==> config.mk <==
export PLATFORM = ihp-sg13g2
export DESIGN_NAME = nf2_dma_txfifo_dispatch_flat
export DESIGN_NICKNAME = d
export VERILOG_FILES = /design/src/rtl/nf2_dma_txfifo_dispatch_if.sv /design/src/rtl/nf2_dma_txfifo_dispatch.sv /design/src/flat_wrapper.sv
export SDC_FILE = /design/constraint.sdc
export NUM_CORES = 1
export LEC_CHECK = 0
export BUFFER_PORTS_ARGS = -buffer_cell sg13g2_buf_2
export CORE_MARGIN = 20
export CORE_UTILIZATION = 37
export DETAILED_ROUTE_END_ITERATION = 6
export GPL_TIMING_DRIVEN = 0
export PLACE_DENSITY_LB_ADDON = 0.12
export RECOVER_POWER = 50
export SYNTH_ARGS = -nofsm -noshare
export SYNTH_HDL_FRONTEND = slang
export SYNTH_SLANG_ARGS = --single-unit
==> constraint.sdc <==
create_clock -name cpci_clk -period 1.37 [get_ports cpci_clk]
set_input_delay 0.3425 -clock cpci_clk [delete_from_list [all_inputs] [get_ports cpci_clk]]
set_output_delay 0.3425 -clock cpci_clk [all_outputs]
set_load 0.02 [all_outputs]
==> src/rtl/nf2_dma_txfifo_dispatch_if.sv <==
// Bus bundle linking the DMA tx/rx FIFOs and the CPU queues to the dispatcher.
// The master side is the dispatcher. The slave side is the FIFO and queue fabric around it.
interface nf2_dma_txfifo_dispatch_if #(
    parameter int DMA_DATA_WIDTH = 32,
    parameter int NUM_CPU_QUEUES = 4
);
    logic                                         txfifo_empty;
    logic [DMA_DATA_WIDTH+3:0]                    txfifo_rd_data;
    logic                                         txfifo_rd_en;
    logic                                         rxfifo_full;
    logic                                         rxfifo_wr;
    logic [DMA_DATA_WIDTH+2:0]                    rxfifo_wr_data;
    logic [NUM_CPU_QUEUES-1:0]                    cpu_q_tx_wr;
    logic [DMA_DATA_WIDTH+2:0]                    cpu_q_tx_data;
    logic [NUM_CPU_QUEUES-1:0]                    cpu_q_tx_full;
    logic [NUM_CPU_QUEUES-1:0]                    cpu_q_rx_empty;
    logic [NUM_CPU_QUEUES-1:0]                    cpu_q_rx_rd_en;
    logic [NUM_CPU_QUEUES*(DMA_DATA_WIDTH+3)-1:0] cpu_q_rx_data;
    logic                                         err_bad_qid;
    logic                                         err_protocol;
    logic [15:0]                                  tx_pkt_cnt;
    logic [15:0]                                  rx_pkt_cnt;

    modport master (
        input  txfifo_empty, txfifo_rd_data, rxfifo_full,
               cpu_q_tx_full, cpu_q_rx_empty, cpu_q_rx_data,
        output txfifo_rd_en, rxfifo_wr, rxfifo_wr_data,
               cpu_q_tx_wr, cpu_q_tx_data, cpu_q_rx_rd_en,
               err_bad_qid, err_protocol, tx_pkt_cnt, rx_pkt_cnt
    );

    modport slave (
        output txfifo_empty, txfifo_rd_data, rxfifo_full,
               cpu_q_tx_full, cpu_q_rx_empty, cpu_q_rx_data,
        input  txfifo_rd_en, rxfifo_wr, rxfifo_wr_data,
               cpu_q_tx_wr, cpu_q_tx_data, cpu_q_rx_rd_en,
               err_bad_qid, err_protocol, tx_pkt_cnt, rx_pkt_cnt
    );
endinterface

==> src/rtl/nf2_dma_txfifo_dispatch.sv <==
// DMA tx FIFO dispatcher. It reads request and data words from the DMA tx FIFO.
// Tx packets are steered into one CPU queue. Rx requests pull a packet from a CPU
// queue into the DMA rx FIFO. All strobes are combinational from the registered
// state and the live flags, so a FIFO can never overflow or underflow.
module nf2_dma_txfifo_dispatch #(
    parameter int DMA_DATA_WIDTH = 32,
    parameter int NUM_CPU_QUEUES = 4
) (
    input  logic                             cpci_clk,
    input  logic                             cpci_reset_n,
    nf2_dma_txfifo_dispatch_if.master        bus
);
    localparam int W  = DMA_DATA_WIDTH;
    localparam int N  = NUM_CPU_QUEUES;
    localparam int QW = W + 3;

    typedef enum logic [1:0] {
        IDLE,
        TX_DATA,
        RX_DATA,
        DROP
    } state_t;

    state_t      state;
    logic [3:0]  qid;
    logic        fill_pend;
    logic        err_bad_qid_r;
    logic        err_protocol_r;
    logic [15:0] tx_cnt;
    logic [15:0] rx_cnt;

    logic        head_is_req;
    logic        head_flag;
    logic [3:0]  head_qid;
    logic        head_qid_ok;

    assign head_is_req = bus.txfifo_rd_data[W+3];
    assign head_flag   = bus.txfifo_rd_data[W+2];
    assign head_qid    = bus.txfifo_rd_data[3:0];
    assign head_qid_ok = ({1'b0, head_qid} < 5'(N));

    logic [N-1:0]  qsel;
    logic          sel_tx_full;
    logic          sel_rx_empty;
    logic [QW-1:0] sel_rx_data;

    // Decode the latched qid into a one-hot select and pick that queue's flags and head word
    always_comb begin
        qsel        = '0;
        sel_rx_data = '0;
        for (int i = 0; i < N; i++) begin
            qsel[i]     = (qid == 4'(i));
            sel_rx_data = sel_rx_data | ({QW{qsel[i]}} & bus.cpu_q_rx_data[i*QW +: QW]);
        end
        sel_tx_full  = |(bus.cpu_q_tx_full & qsel);
        sel_rx_empty = |(bus.cpu_q_rx_empty & qsel);
    end

    logic idle_pop;
    logic fill_go;
    logic tx_go;
    logic rx_go;
    logic drop_go;

    // Work out which transfer may happen this cycle; reset holds every strobe low
    always_comb begin
        idle_pop = 1'b0;
        fill_go  = 1'b0;
        tx_go    = 1'b0;
        rx_go    = 1'b0;
        drop_go  = 1'b0;
        if (cpci_reset_n) begin
            case (state)
                IDLE: begin
                    if (fill_pend) begin
                        fill_go = !bus.rxfifo_full;
                    end else begin
                        idle_pop = !bus.txfifo_empty;
                    end
                end
                TX_DATA: tx_go   = !bus.txfifo_empty && !sel_tx_full && !head_is_req;
                RX_DATA: rx_go   = !sel_rx_empty && !bus.rxfifo_full;
                DROP:    drop_go = !bus.txfifo_empty && !head_is_req;
                default: ;
            endcase
        end
    end

    assign bus.txfifo_rd_en   = idle_pop | tx_go | drop_go;
    assign bus.cpu_q_tx_wr    = tx_go ? qsel : '0;
    assign bus.cpu_q_tx_data  = tx_go ? bus.txfifo_rd_data[W+2:0] : '0;
    assign bus.cpu_q_rx_rd_en = rx_go ? qsel : '0;
    assign bus.rxfifo_wr      = rx_go | fill_go;
    assign bus.rxfifo_wr_data = rx_go   ? sel_rx_data :
                                fill_go ? {1'b1, {(QW-1){1'b0}}} : '0;
    assign bus.err_bad_qid    = err_bad_qid_r;
    assign bus.err_protocol   = err_protocol_r;
    assign bus.tx_pkt_cnt     = tx_cnt;
    assign bus.rx_pkt_cnt     = rx_cnt;

    // Dispatcher FSM with its qid, filler flag, error pulses and packet counters
    always_ff @(posedge cpci_clk or negedge cpci_reset_n) begin
        if (!cpci_reset_n) begin
            state          <= IDLE;
            qid            <= 4'd0;
            fill_pend      <= 1'b0;
            err_bad_qid_r  <= 1'b0;
            err_protocol_r <= 1'b0;
            tx_cnt         <= 16'd0;
            rx_cnt         <= 16'd0;
        end else begin
            err_bad_qid_r  <= 1'b0;
            err_protocol_r <= 1'b0;
            case (state)
                IDLE: begin
                    if (fill_go) begin
                        fill_pend <= 1'b0;
                    end else if (idle_pop) begin
                        if (!head_is_req) begin
                            err_protocol_r <= 1'b1;
                        end else if (!head_qid_ok) begin
                            err_bad_qid_r <= 1'b1;
                            if (head_flag) begin
                                fill_pend <= 1'b1;
                            end else begin
                                state <= DROP;
                            end
                        end else begin
                            qid   <= head_qid;
                            state <= head_flag ? RX_DATA : TX_DATA;
                        end
                    end
                end
                TX_DATA: begin
                    if (!bus.txfifo_empty && head_is_req) begin
                        err_protocol_r <= 1'b1;
                        state          <= IDLE;
                    end else if (tx_go && head_flag) begin
                        tx_cnt <= tx_cnt + 16'd1;
                        state  <= IDLE;
                    end
                end
                RX_DATA: begin
                    if (rx_go && sel_rx_data[QW-1]) begin
                        rx_cnt <= rx_cnt + 16'd1;
                        state  <= IDLE;
                    end
                end
                DROP: begin
                    if (!bus.txfifo_empty && head_is_req) begin
                        state <= IDLE;
                    end else if (drop_go && head_flag) begin
                        state <= IDLE;
                    end
                end
                default: state <= IDLE;
            endcase
        end
    end
endmodule

==> src/flat_wrapper.sv <==
// flat-port wrapper written by rule: the top's interface ports become plain ports
module nf2_dma_txfifo_dispatch_flat 
#(
    parameter int DMA_DATA_WIDTH = 32,
    parameter int NUM_CPU_QUEUES = 4
)
  (cpci_clk, cpci_reset_n, bus_txfifo_empty, bus_txfifo_rd_data, bus_rxfifo_full, bus_cpu_q_tx_full, bus_cpu_q_rx_empty, bus_cpu_q_rx_data, bus_txfifo_rd_en, bus_rxfifo_wr, bus_rxfifo_wr_data, bus_cpu_q_tx_wr, bus_cpu_q_tx_data, bus_cpu_q_rx_rd_en, bus_err_bad_qid, bus_err_protocol, bus_tx_pkt_cnt, bus_rx_pkt_cnt);
  nf2_dma_txfifo_dispatch_if #(.DMA_DATA_WIDTH(DMA_DATA_WIDTH), .NUM_CPU_QUEUES(NUM_CPU_QUEUES)) bus_i ();
  input  logic cpci_clk;
  input  logic cpci_reset_n;
  input wire logic [$bits(bus_i.txfifo_empty)-1:0] bus_txfifo_empty;
  input wire logic [$bits(bus_i.txfifo_rd_data)-1:0] bus_txfifo_rd_data;
  input wire logic [$bits(bus_i.rxfifo_full)-1:0] bus_rxfifo_full;
  input wire logic [$bits(bus_i.cpu_q_tx_full)-1:0] bus_cpu_q_tx_full;
  input wire logic [$bits(bus_i.cpu_q_rx_empty)-1:0] bus_cpu_q_rx_empty;
  input wire logic [$bits(bus_i.cpu_q_rx_data)-1:0] bus_cpu_q_rx_data;
  output wire logic [$bits(bus_i.txfifo_rd_en)-1:0] bus_txfifo_rd_en;
  output wire logic [$bits(bus_i.rxfifo_wr)-1:0] bus_rxfifo_wr;
  output wire logic [$bits(bus_i.rxfifo_wr_data)-1:0] bus_rxfifo_wr_data;
  output wire logic [$bits(bus_i.cpu_q_tx_wr)-1:0] bus_cpu_q_tx_wr;
  output wire logic [$bits(bus_i.cpu_q_tx_data)-1:0] bus_cpu_q_tx_data;
  output wire logic [$bits(bus_i.cpu_q_rx_rd_en)-1:0] bus_cpu_q_rx_rd_en;
  output wire logic [$bits(bus_i.err_bad_qid)-1:0] bus_err_bad_qid;
  output wire logic [$bits(bus_i.err_protocol)-1:0] bus_err_protocol;
  output wire logic [$bits(bus_i.tx_pkt_cnt)-1:0] bus_tx_pkt_cnt;
  output wire logic [$bits(bus_i.rx_pkt_cnt)-1:0] bus_rx_pkt_cnt;
  assign bus_i.txfifo_empty = bus_txfifo_empty;
  assign bus_i.txfifo_rd_data = bus_txfifo_rd_data;
  assign bus_i.rxfifo_full = bus_rxfifo_full;
  assign bus_i.cpu_q_tx_full = bus_cpu_q_tx_full;
  assign bus_i.cpu_q_rx_empty = bus_cpu_q_rx_empty;
  assign bus_i.cpu_q_rx_data = bus_cpu_q_rx_data;
  assign bus_txfifo_rd_en = bus_i.txfifo_rd_en;
  assign bus_rxfifo_wr = bus_i.rxfifo_wr;
  assign bus_rxfifo_wr_data = bus_i.rxfifo_wr_data;
  assign bus_cpu_q_tx_wr = bus_i.cpu_q_tx_wr;
  assign bus_cpu_q_tx_data = bus_i.cpu_q_tx_data;
  assign bus_cpu_q_rx_rd_en = bus_i.cpu_q_rx_rd_en;
  assign bus_err_bad_qid = bus_i.err_bad_qid;
  assign bus_err_protocol = bus_i.err_protocol;
  assign bus_tx_pkt_cnt = bus_i.tx_pkt_cnt;
  assign bus_rx_pkt_cnt = bus_i.rx_pkt_cnt;
  nf2_dma_txfifo_dispatch #(.DMA_DATA_WIDTH(DMA_DATA_WIDTH), .NUM_CPU_QUEUES(NUM_CPU_QUEUES)) u_core (.cpci_clk(cpci_clk), .cpci_reset_n(cpci_reset_n), .bus(bus_i));
endmodule
==> results.yml, run 1 <==
yosys:
  ys.flop_type: "dfrbpq_1"
  synth_xor_area_share_pct: 8.57
  yosys-top-cells-count: "43 x and2_1, 41 x dfrbpq_1, 39 x a22oi_1"
  synth_comb_area_leader: "simple AND/OR/NAND/NOR gates"
  avgSynthCellArea_um2: 16.3
  yosys.area.top_type_share_pct: 35.9
  yosysMostFrequentCell: "and2_1"
  synth-simple-area-share_pct: 23.9
  yosys-top-cells-area: "dfrbpq_1 36%, mux4_1 10%, a22oi_1 7.6%"
  synthMuxAreaShare_pct: 12.5
  synth_top_cell_by_area: "dfrbpq_1"
  synthesis.nets: 531
  ys_types: 31
  synth_cells: 343
  ys_ff_latch: 41
  syn_area_um2: 5590
  synth_compound_area_share_pct: 12.7
  yosys_warnings: 1
  ys_seq_area_share_pct: 35.9
setup_path:
  crit_start: "u_core.qid[1]"
  ff2ff_setup_slack_ps: -110
  worstSetupStartpointType: "register"
  worst-setup-path-type: "register to output port"
  required_ps: 1030
  r2r_cells: 13
  arrival_ps: 1450
  crit_path_end_kind: "output port"
  critPathMaxFanout: 8
  rr_endpoint: "u_core.bus.tx_pkt_cnt[6]"
  rr_startpoint: "u_core.qid[0]"
status:
  violations: "negative setup slack"
  status: "complete, but fails checks"
grt:
  grt_pass1_wl_um: 34700
  grt_usage_pct: 12.2
  grt_overflow: 0
  grt_max_degree: 9
  antenna_found_initial: 0
  grt_pass1_vias: 4207
timing:
  layout_min_cycle_time_ps: 1800
  clock.fmax_ghz: 0.556
  skew_ps: 5.97
  rsz0062_at_grt: "true"
  setup_ws_ps: -427
  finalSetupViolations: 104
  hold_viol_final: 0
  fin_crit_sh_pct: 131
  fanout_violations: 0
  drv_slew: 0
  tightest_slew_ps: 249
  relSlewSlack_pct: 90.1
layout:
  fin_nets: 920
  seq_area_um2: 2010
  multi_input_area_um2: 3490
  area_growth_pct: 103
  n_fill_cell: 552
  final_layout_size_suffix_gt1_share_pct: 62.1
  fin_util_pct: 79.1
  diodes: 0
  fin_area_um2: 11300
power:
  ir_drop_mv: 11.9
  p_total_mw: 5.27
  leakage_nw: 341
  power_density_nw_per_um2: 465
clock_network:
  insertion_delay_ps: 230
  clkTransAtPathRegs_ps: 50
  cts_tree: "done"
  clockBufferDepth: 2
  htreeDepth: 3
  numCtsBuffers: 9
  clock-root-buffer: "buf_4"
  cts_sinks: 41
  postCtsHoldBufs: 0
floorplanning:
  start_util_pct: 39.0
  die_y_um: 163
  fp.dieArea_um2: 26500
  rows: 31
  taps: 0
  dieWidth_um: 163
  core_um2: 14300
  ios: 302
run:
  maxCapViolations: 0
place:
  gp_congestion: 0.628
  io_buffer_count: 300
  hpwlAfterDp_um: 19200
  dpl_cell_area_um2: 8770
hold_path:
  hp-start: "bus_txfifo_empty"
  worstHoldPathCells: 2
  hold_end: "u_core.bus.err_protocol"
  hp-class: "input port to register"
routing:
  drtPass1Iterations: 5
  first_iter_violations: 235
  totalWireLength_um: 25000
  viasPerCell: 5.72
  drc_errors: 0
  via_count: 4216
  wl_per_cell_um: 33.9
  ant_nets: 0
## worst max-delay path by stage
stage	to	slack, ps	cells after the start
finish	bus_rxfifo_wr_data[28]	-430	11
global route	bus_rxfifo_wr_data[23]	-510	11
CTS	bus_rxfifo_wr_data[17]	-420	11
detailed placement	bus_cpu_q_tx_data[17]	-1070	13
global placement	bus_rxfifo_wr_data[17]	-740	9
floorplan	bus_rxfifo_wr_data[12]	-60	8
## metrics by stage
step           cells  worst slack, ps  hold slack (ps)  setup TNS, ps
2_1_floorplan    343            -57.2              272           -844
3_3_place_gp     643             -742              269         -72560
3_5_place_dp     673            -1070              272         -81730
4_1_cts          725             -419              246         -28630
5_1_grt          737             -509              235         -37370
6_report         737             -427              256         -28930
## state kept, by name, indices dropped and copies added (netlist names)
signal,cells
u_core.bus.rx_pkt_cnt,16
u_core.qid,4
u_core.bus.err_protocol,1
u_core.state,2
u_core.fill_pend,1
u_core.bus.tx_pkt_cnt,16
u_core.bus.err_bad_qid,1
## power breakdown
part | total (mW) | switching (mW) | internal [mW]
Clock | 0.544 | 0.287 | 0.257
Combinational | 2.87 | 1.13 | 1.74
Sequential | 1.86 | 0.0798 | 1.78
## cell type report
class | count | share of cell area, %
clock buffers | 9 | 1.15
multi-input cells | 265 | 30.8
inverters | 7 | 0.448
repair buffers | 382 | 45.1
flip-flops and latches | 41 | 17.7
clock inverters | 7 | 0.336
plain buffers | 26 | 4.43
## cells in the final DEF (no fill, tap or decap), types with 8 or more instances in the layout
master and instances:
nor2b_2 15, nand2_2 9, and2_2 23, buf_2 259, nand3_1 16, a22oi_1 39
buf_16 24, nand4_1 8, a21oi_2 17, dfrbpq_1 39, buf_1 44, mux4_1 15
nor2_2 9, buf_8 76, xnor2_1 27, inv_1 13, and2_1 20, buf_4 14
## per-layer routing
layer | routed length (um) | part of all wire (%) | vias to the layer above | global-route usage, %
Metal5 | 0 | 0 | - | 0
Metal4 | 1430 | 5.7 | 0 | 0.829
Metal3 | 10500 | 42 | 163 | 18.0
Metal2 | 13100 | 52 | 1983 | 31.7
Metal1 | - | - | 2070 | -
## logic make-up (layout without fill, tap and decap cells)
logic type             Yosys count  in the layout
AND/OR/NAND/NOR                141            141
flip-flops                      41             41
multiplexers                    22             22
XOR/XNOR                        33             33
buffers and inverters           37            431
AO/OA/AOI/OAI                   69             69
## worst max-delay path, cell delays in order (launching register included)
cell and delay (ps):
dfrbpq_1 190, buf_8 80, mux2_1 160, nand3b_1 50, nand4_1 90, buf_4 100
or3_1 140, buf_8 90, buf_16 70, buf_16 80, nor2b_2 60, buf_2 110
## repair_timing
action / 4_1_cts / 5_1_grt
gates resized for setup: 187 / 60
pin swaps: 25 / 31
setup buffers: 44 / 25
setup endpoints to repair: 116 / 117
Power figures use the tool's default switching activity.
==> inputs of run 2 (changes only) <==
--- a/config.mk
+++ b/config.mk
@@ -6,8 +6,10 @@
 export NUM_CORES = 1
 export LEC_CHECK = 0
 export BUFFER_PORTS_ARGS = -buffer_cell sg13g2_buf_2
+export CELL_PAD_IN_SITES_DETAIL_PLACEMENT = 0
+export CELL_PAD_IN_SITES_GLOBAL_PLACEMENT = 1
 export CORE_MARGIN = 20
-export CORE_UTILIZATION = 37
+export CORE_UTILIZATION = 26
 export DETAILED_ROUTE_END_ITERATION = 6
 export GPL_TIMING_DRIVEN = 0
 export PLACE_DENSITY_LB_ADDON = 0.12
==> run 2 against run 1 <==
The flow still finishes with violations (negative setup slack). Power is 6.3% higher. Global-route usage is 3.5 points lower. Register-to-register slack worse by 130 ps. First-iteration DRC count is 21% lower. Non-clock buffer count is 10 lower. Critical path type unchanged. Largest cell class unchanged. Largest power group unchanged.
==> results.yml, run 2 (synthesis gave the netlist of run 1 again) <==
setup_path:
  crit_path_end_kind: "output port"
  arrival_ps: 1490
  worstSetupStartpointType: "register"
  required_ps: 1030
  critPathMaxFanout: 8
  worst-setup-path-type: "register to output port"
routing:
  drc_errors: 0
  ant_nets: 0
  wl_metal2_um: 13300
  wl_per_cell_um: 33.5
  via_count: 3995
  drtPass1Iterations: 4
  viasPerCell: 5.50
  first_iter_violations: 185
  wl_metal4_um: 601
  totalWireLength_um: 24400
  routed-wl-metal3_um: 10500
floorplanning:
  taps: 0
  start_util_pct: 26.6
  die_y_um: 187
  fp.dieArea_um2: 34800
  ios: 302
  core_um2: 21000
  dieWidth_um: 187
  rows: 38
run:
  maxCapViolations: 0
grt:
  grt_pass1_wl_um: 32700
  grt_pass1_vias: 4089
  grt_max_degree: 9
  antenna_found_initial: 0
  grt_usage_pct: 8.66
  grt_overflow: 0
timing:
  hold_viol_final: 0
  layout_min_cycle_time_ps: 1840
  fin_crit_sh_pct: 134
  skew_ps: 4.44
  clock.fmax_ghz: 0.545
  relSlewSlack_pct: 89.8
  rsz0062_at_grt: "true"
  drv_slew: 0
  fanout_violations: 0
  tightest_slew_ps: 255
  setup_ws_ps: -465
  finalSetupViolations: 113
layout:
  final_cell_mix: "235 x buf_2, 93 x buf_8, 47 x buf_1, 40 x dfrbpq_1, 39 x a22oi_1"
  fin_nets: 910
  final_layout_size_suffix_gt1_share_pct: 60.5
  area_growth_pct: 105
  n_fill_cell: 1162
  final_common_cell: "buf_2"
  diodes: 0
  final_cells: 727
power:
  p_int_mw: 4.04
  ir_drop_mv: 6.33
  swShare_pct: 27.9
  combPwrFrac_pct: 51.8
  switchingPower_mw: 1.56
  p_total_mw: 5.61
  p_seq_share_pct: 33.3
  leakage_nw: 739
  power_density_nw_per_um2: 489
  clkPwrFrac_pct: 14.9
status:
  status: "complete, but fails checks"
  violations: "negative setup slack"
hold_path:
  hp-class: "register to register"
clock_network:
  insertion_delay_ps: 170
  cts_tree: "done"
  cts_sinks: 41
  clock-root-buffer: "buf_8"
  clockBufferDepth: 2
  numCtsBuffers: 9
  htreeDepth: 3
  clkTransAtPathRegs_ps: 30
place:
  hpwlAfterDp_um: 20200
  dp.cells: 673
  gp_congestion: 0.627
  io_buffer_count: 300
run 2: cell types whose count changed in the layout (fill, tap and decap cells not counted), moves of 3 or more:
| cell | before | now |
|---|---|---|
| buf_1 | 44 | 47 |
| nor2_1 | 5 | 8 |
| nor2b_2 | 15 | 12 |
| nor2_2 | 9 | 6 |
| buf_2 | 259 | 235 |
| buf_4 | 14 | 8 |
| a21oi_2 | 17 | 21 |
| buf_8 | 76 | 93 |
| a21oi_1 | 7 | 3 |
| nor2b_1 | 6 | 9 |
run 2: final cells by class:
type | count | area, um^2 | share of cell area (%)
buffer | 29 | 608 | 5.30
clock buffer | 9 | 212 | 1.85
clock inverter | 7 | 38.1 | 0.333
inverter | 7 | 43.5 | 0.380
multi-input combinational | 265 | 3490 | 30.5
sequential | 41 | 2010 | 17.5
timing repair buffer | 369 | 5050 | 44.1
run 2: what timing repair did:
action	4_1_cts	5_1_grt
setup buffers	15	27
hold buffers	0	0
setup endpoints to repair	119	112
hold endpoints to repair	0	0
pin swaps	11	31
resized for setup	140	107
run 2: worst paths after layout:
path / end / depth (start not counted) / from / slack, ps
worst max-delay path: bus_rxfifo_wr_data[23] / 12 / u_core.qid[1] / -470
worst min-delay path: u_core.bus.rx_pkt_cnt[15] / 1 / u_core.bus.rx_pkt_cnt[15] / 280
worst max register to register: u_core.bus.rx_pkt_cnt[12] / 14 / u_core.qid[0] / -240
worst min register to register: u_core.bus.rx_pkt_cnt[15] / 1 / u_core.bus.rx_pkt_cnt[15] / 280
max in group asynchronous: u_core.bus.rx_pkt_cnt[11] / 4 / cpci_reset_n / 270
min in group asynchronous: u_core.state[1] / 1 / cpci_reset_n / 330
run 2: metrics by stage:
step                instance area [um^2]  TNS, ps  setup slack, ps  util, %  hold WS (ps)
global placement                    8550   -78950             -794     40.7           269
floorplan                           5830     -844            -57.2        -           272
finish                             11500   -35000             -465     54.5           278
global route                       11500   -44160             -555     54.5           298
CTS                                10200   -34720             -511     48.6           284
detailed placement                  8770   -90700            -1120     41.7           276
run 2: layer usage:
metal | part of all wire [%] | GRT usage [%]
Metal5 | 0 | 0
Metal4 | 2.5 | 0
Metal3 | 43 | 13.5
Metal2 | 54 | 22.1
run 2: power groups by stage:
stage | Sequential (mW) | Combinational [mW] | Clock, mW
finish | 1.87 | 2.90 | 0.837
detailed placement | 1.87 | 2.20 | 0
floorplan | 1.88 | 1.51 | 0
CTS | 1.86 | 2.57 | 0.861
global placement | 1.87 | 2.07 | 0
global route | 1.88 | 3.08 | 0.910
run 2: worst max-delay path: stages, from the launching register on:
cell and delay (ps):
dfrbpq_1 190, buf_8 80, mux2_1 160, nand3_1 40
nand4_1 120, buf_4 120, buf_16 70, or3_1 140
buf_8 90, buf_16 70, buf_16 80, nor2b_2 60
buf_8 90
==> inputs of run 3 (changes only) <==
--- a/config.mk
+++ b/config.mk
@@ -12,7 +12,7 @@
 export CORE_UTILIZATION = 26
 export DETAILED_ROUTE_END_ITERATION = 6
 export GPL_TIMING_DRIVEN = 0
-export PLACE_DENSITY_LB_ADDON = 0.12
+export PLACE_DENSITY_LB_ADDON = 0.1
 export RECOVER_POWER = 50
 export SYNTH_ARGS = -nofsm -noshare
 export SYNTH_HDL_FRONTEND = slang
==> run 3 against run 2 <==
The flow still finishes with violations (negative setup slack). Hold slack got worse by 6.7 ps. Register-to-register slack improved by 40 ps. Clock-buffer cell count unchanged. Routed wire length increased by 2.1%. Design area increased by 3.1%. Clock skew decreased by 2.0 ps. Die area unchanged. Global-route usage increased by 0.42 points. Via count decreased by 2.1%. Maximum frequency increased by 5.9%. Non-clock buffer count increased by 9. Power increased by 6.4%. Critical path type unchanged.
==> results.yml, run 3 (synthesis gave the netlist of run 1 again) <==
clock_network:
  clockBufferDepth: 2
  clkTransAtPathRegs_ps: 30
  cts_sinks: 41
  cts_tree: "done"
  insertion_delay_ps: 170
  clock-root-buffer: "buf_8"
  postCtsHoldBufs: 0
  numCtsBuffers: 9
  htreeDepth: 3
timing:
  fin_crit_sh_pct: 127
  drv_slew: 0
  skew_ps: 2.40
  tightest_slew_ps: 243
  clock.fmax_ghz: 0.577
  fanout_violations: 0
  layout_min_cycle_time_ps: 1730
  hold_viol_final: 0
  rsz0062_at_grt: "true"
  finalSetupViolations: 109
  relSlewSlack_pct: 90.3
  setup_ws_ps: -363
routing:
  drc_errors: 0
  wl_metal4_um: 374
  top_layer: "Metal4"
  totalWireLength_um: 24900
  via_count: 3911
  wl_metal2_um: 13800
  routed-wl-metal3_um: 10700
  viasPerCell: 5.31
  ant_nets: 0
  drtPass1Iterations: 4
  wl_per_cell_um: 33.8
  first_iter_violations: 203
grt:
  grt_usage_pct: 9.07
  grt_max_degree: 9
  antenna_found_initial: 0
  grt_overflow: 0
  grt_pass1_vias: 4212
  grt_pass1_wl_um: 34100
power:
  power_density_nw_per_um2: 505
  leakage_nw: 724
  p_total_mw: 5.96
  ir_drop_mv: 12.8
setup_path:
  cp_common_cell: "buf_8"
  required_ps: 1030
  slowest_stage: "dfrbpq_1"
  arrival_ps: 1390
  worstSetupStartpointType: "register"
  critPathMaxFanout: 8
  cp_cell_sequence: "buf_8 -> mux2_1 -> nand3_1 -> nand4_1 -> buf_4 -> or3_1 -> buf_8 -> buf_16 -> buf_16 -> nor2b_2 -> buf_8"
  crit_path_end_kind: "output port"
  worst-setup-path-type: "register to output port"
  cp_slowest_stage_delay_ps: 190
floorplanning:
  ios: 302
  fp.dieArea_um2: 34800
  die_y_um: 187
  core_um2: 21000
  rows: 38
  taps: 0
  start_util_pct: 26.6
  dieWidth_um: 187
run:
  maxCapViolations: 0
layout:
  fin_util_pct: 56.2
  diodes: 0
  final_layout_size_suffix_gt1_share_pct: 61.7
  final_common_cell: "buf_2"
  fin_nets: 919
  area_growth_pct: 111
  final_cell_mix: "231 x buf_2, 103 x buf_8, 51 x buf_1, 39 x a22oi_1, 38 x dfrbpq_1"
status:
  violations: "negative setup slack"
  status: "complete, but fails checks"
place:
  pre_cts_ws_ps: -1130
  gp_congestion: 0.586
  hpwlAfterDp_um: 20400
  io_buffer_count: 300
hold_path:
  hp-class: "register to register"
[run 3: timing repair]
item,CTS,global route
setup buffers,41,15
gates resized for setup,208,73
setup endpoints to repair,118,117
pin swaps,57,26
[run 3: cell type report]
| cell class | count | area (um^2) |
|---|---|---|
| Buffer | 23 | 544 |
| Multi-Input combinational cell | 265 | 3500 |
| Clock buffer | 9 | 212 |
| Sequential cell | 41 | 2010 |
| Clock inverter | 7 | 38.1 |
| Inverter | 7 | 50.8 |
| Fill cell | 1160 | 9210 |
| Timing Repair Buffer | 384 | 5450 |
[run 3: routing by layer]
layer   track usage, %  vias up
Metal5               0        -
Metal2            23.2     1793
Metal1               -     2068
Metal3            13.9       50
Metal4           0.235        0
[run 3: path summary, 6_finish.rpt]
path	cells past startpoint	to	startpoint	slack, ps
worst max-delay path	11	bus_rxfifo_wr_data[15]	u_core.qid[1]	-360
worst min-delay path	1	u_core.bus.tx_pkt_cnt[15]	u_core.bus.tx_pkt_cnt[15]	270
worst max register to register	14	u_core.bus.rx_pkt_cnt[9]	u_core.qid[1]	-200
worst min register to register	1	u_core.bus.tx_pkt_cnt[15]	u_core.bus.tx_pkt_cnt[15]	270
max in group asynchronous	5	u_core.bus.rx_pkt_cnt[13]	cpci_reset_n	180
min in group asynchronous	3	u_core.fill_pend	cpci_reset_n	610
[run 3: worst max-delay path, delay by kind of cell (launching register included)]
family	cells	cell delay [ps]
buffers and inverters	6	530
and+or+nand+nor	4	350
DFF	1	190
muxes	1	150
[run 3: power breakdown]
part	internal (mW)	switching, mW	total (mW)
Clock	0.498	0.338	0.837
Combinational	2.05	1.21	3.26
Sequential	1.78	0.0842	1.87
Total	4.33	1.63	5.96
[run 3: stage by stage]
step / hold slack, ps / area, um^2 / cells / setup TNS (ps)
6_report: 272 / 11800 / 736 / -27140
5_1_grt: 284 / 11800 / 736 / -36230
4_1_cts: 278 / 11200 / 727 / -28480
3_5_place_dp: 270 / 8780 / 674 / -86360
3_3_place_gp: 267 / 8550 / 643 / -77120
2_1_floorplan: 272 / 5830 / 343 / -844
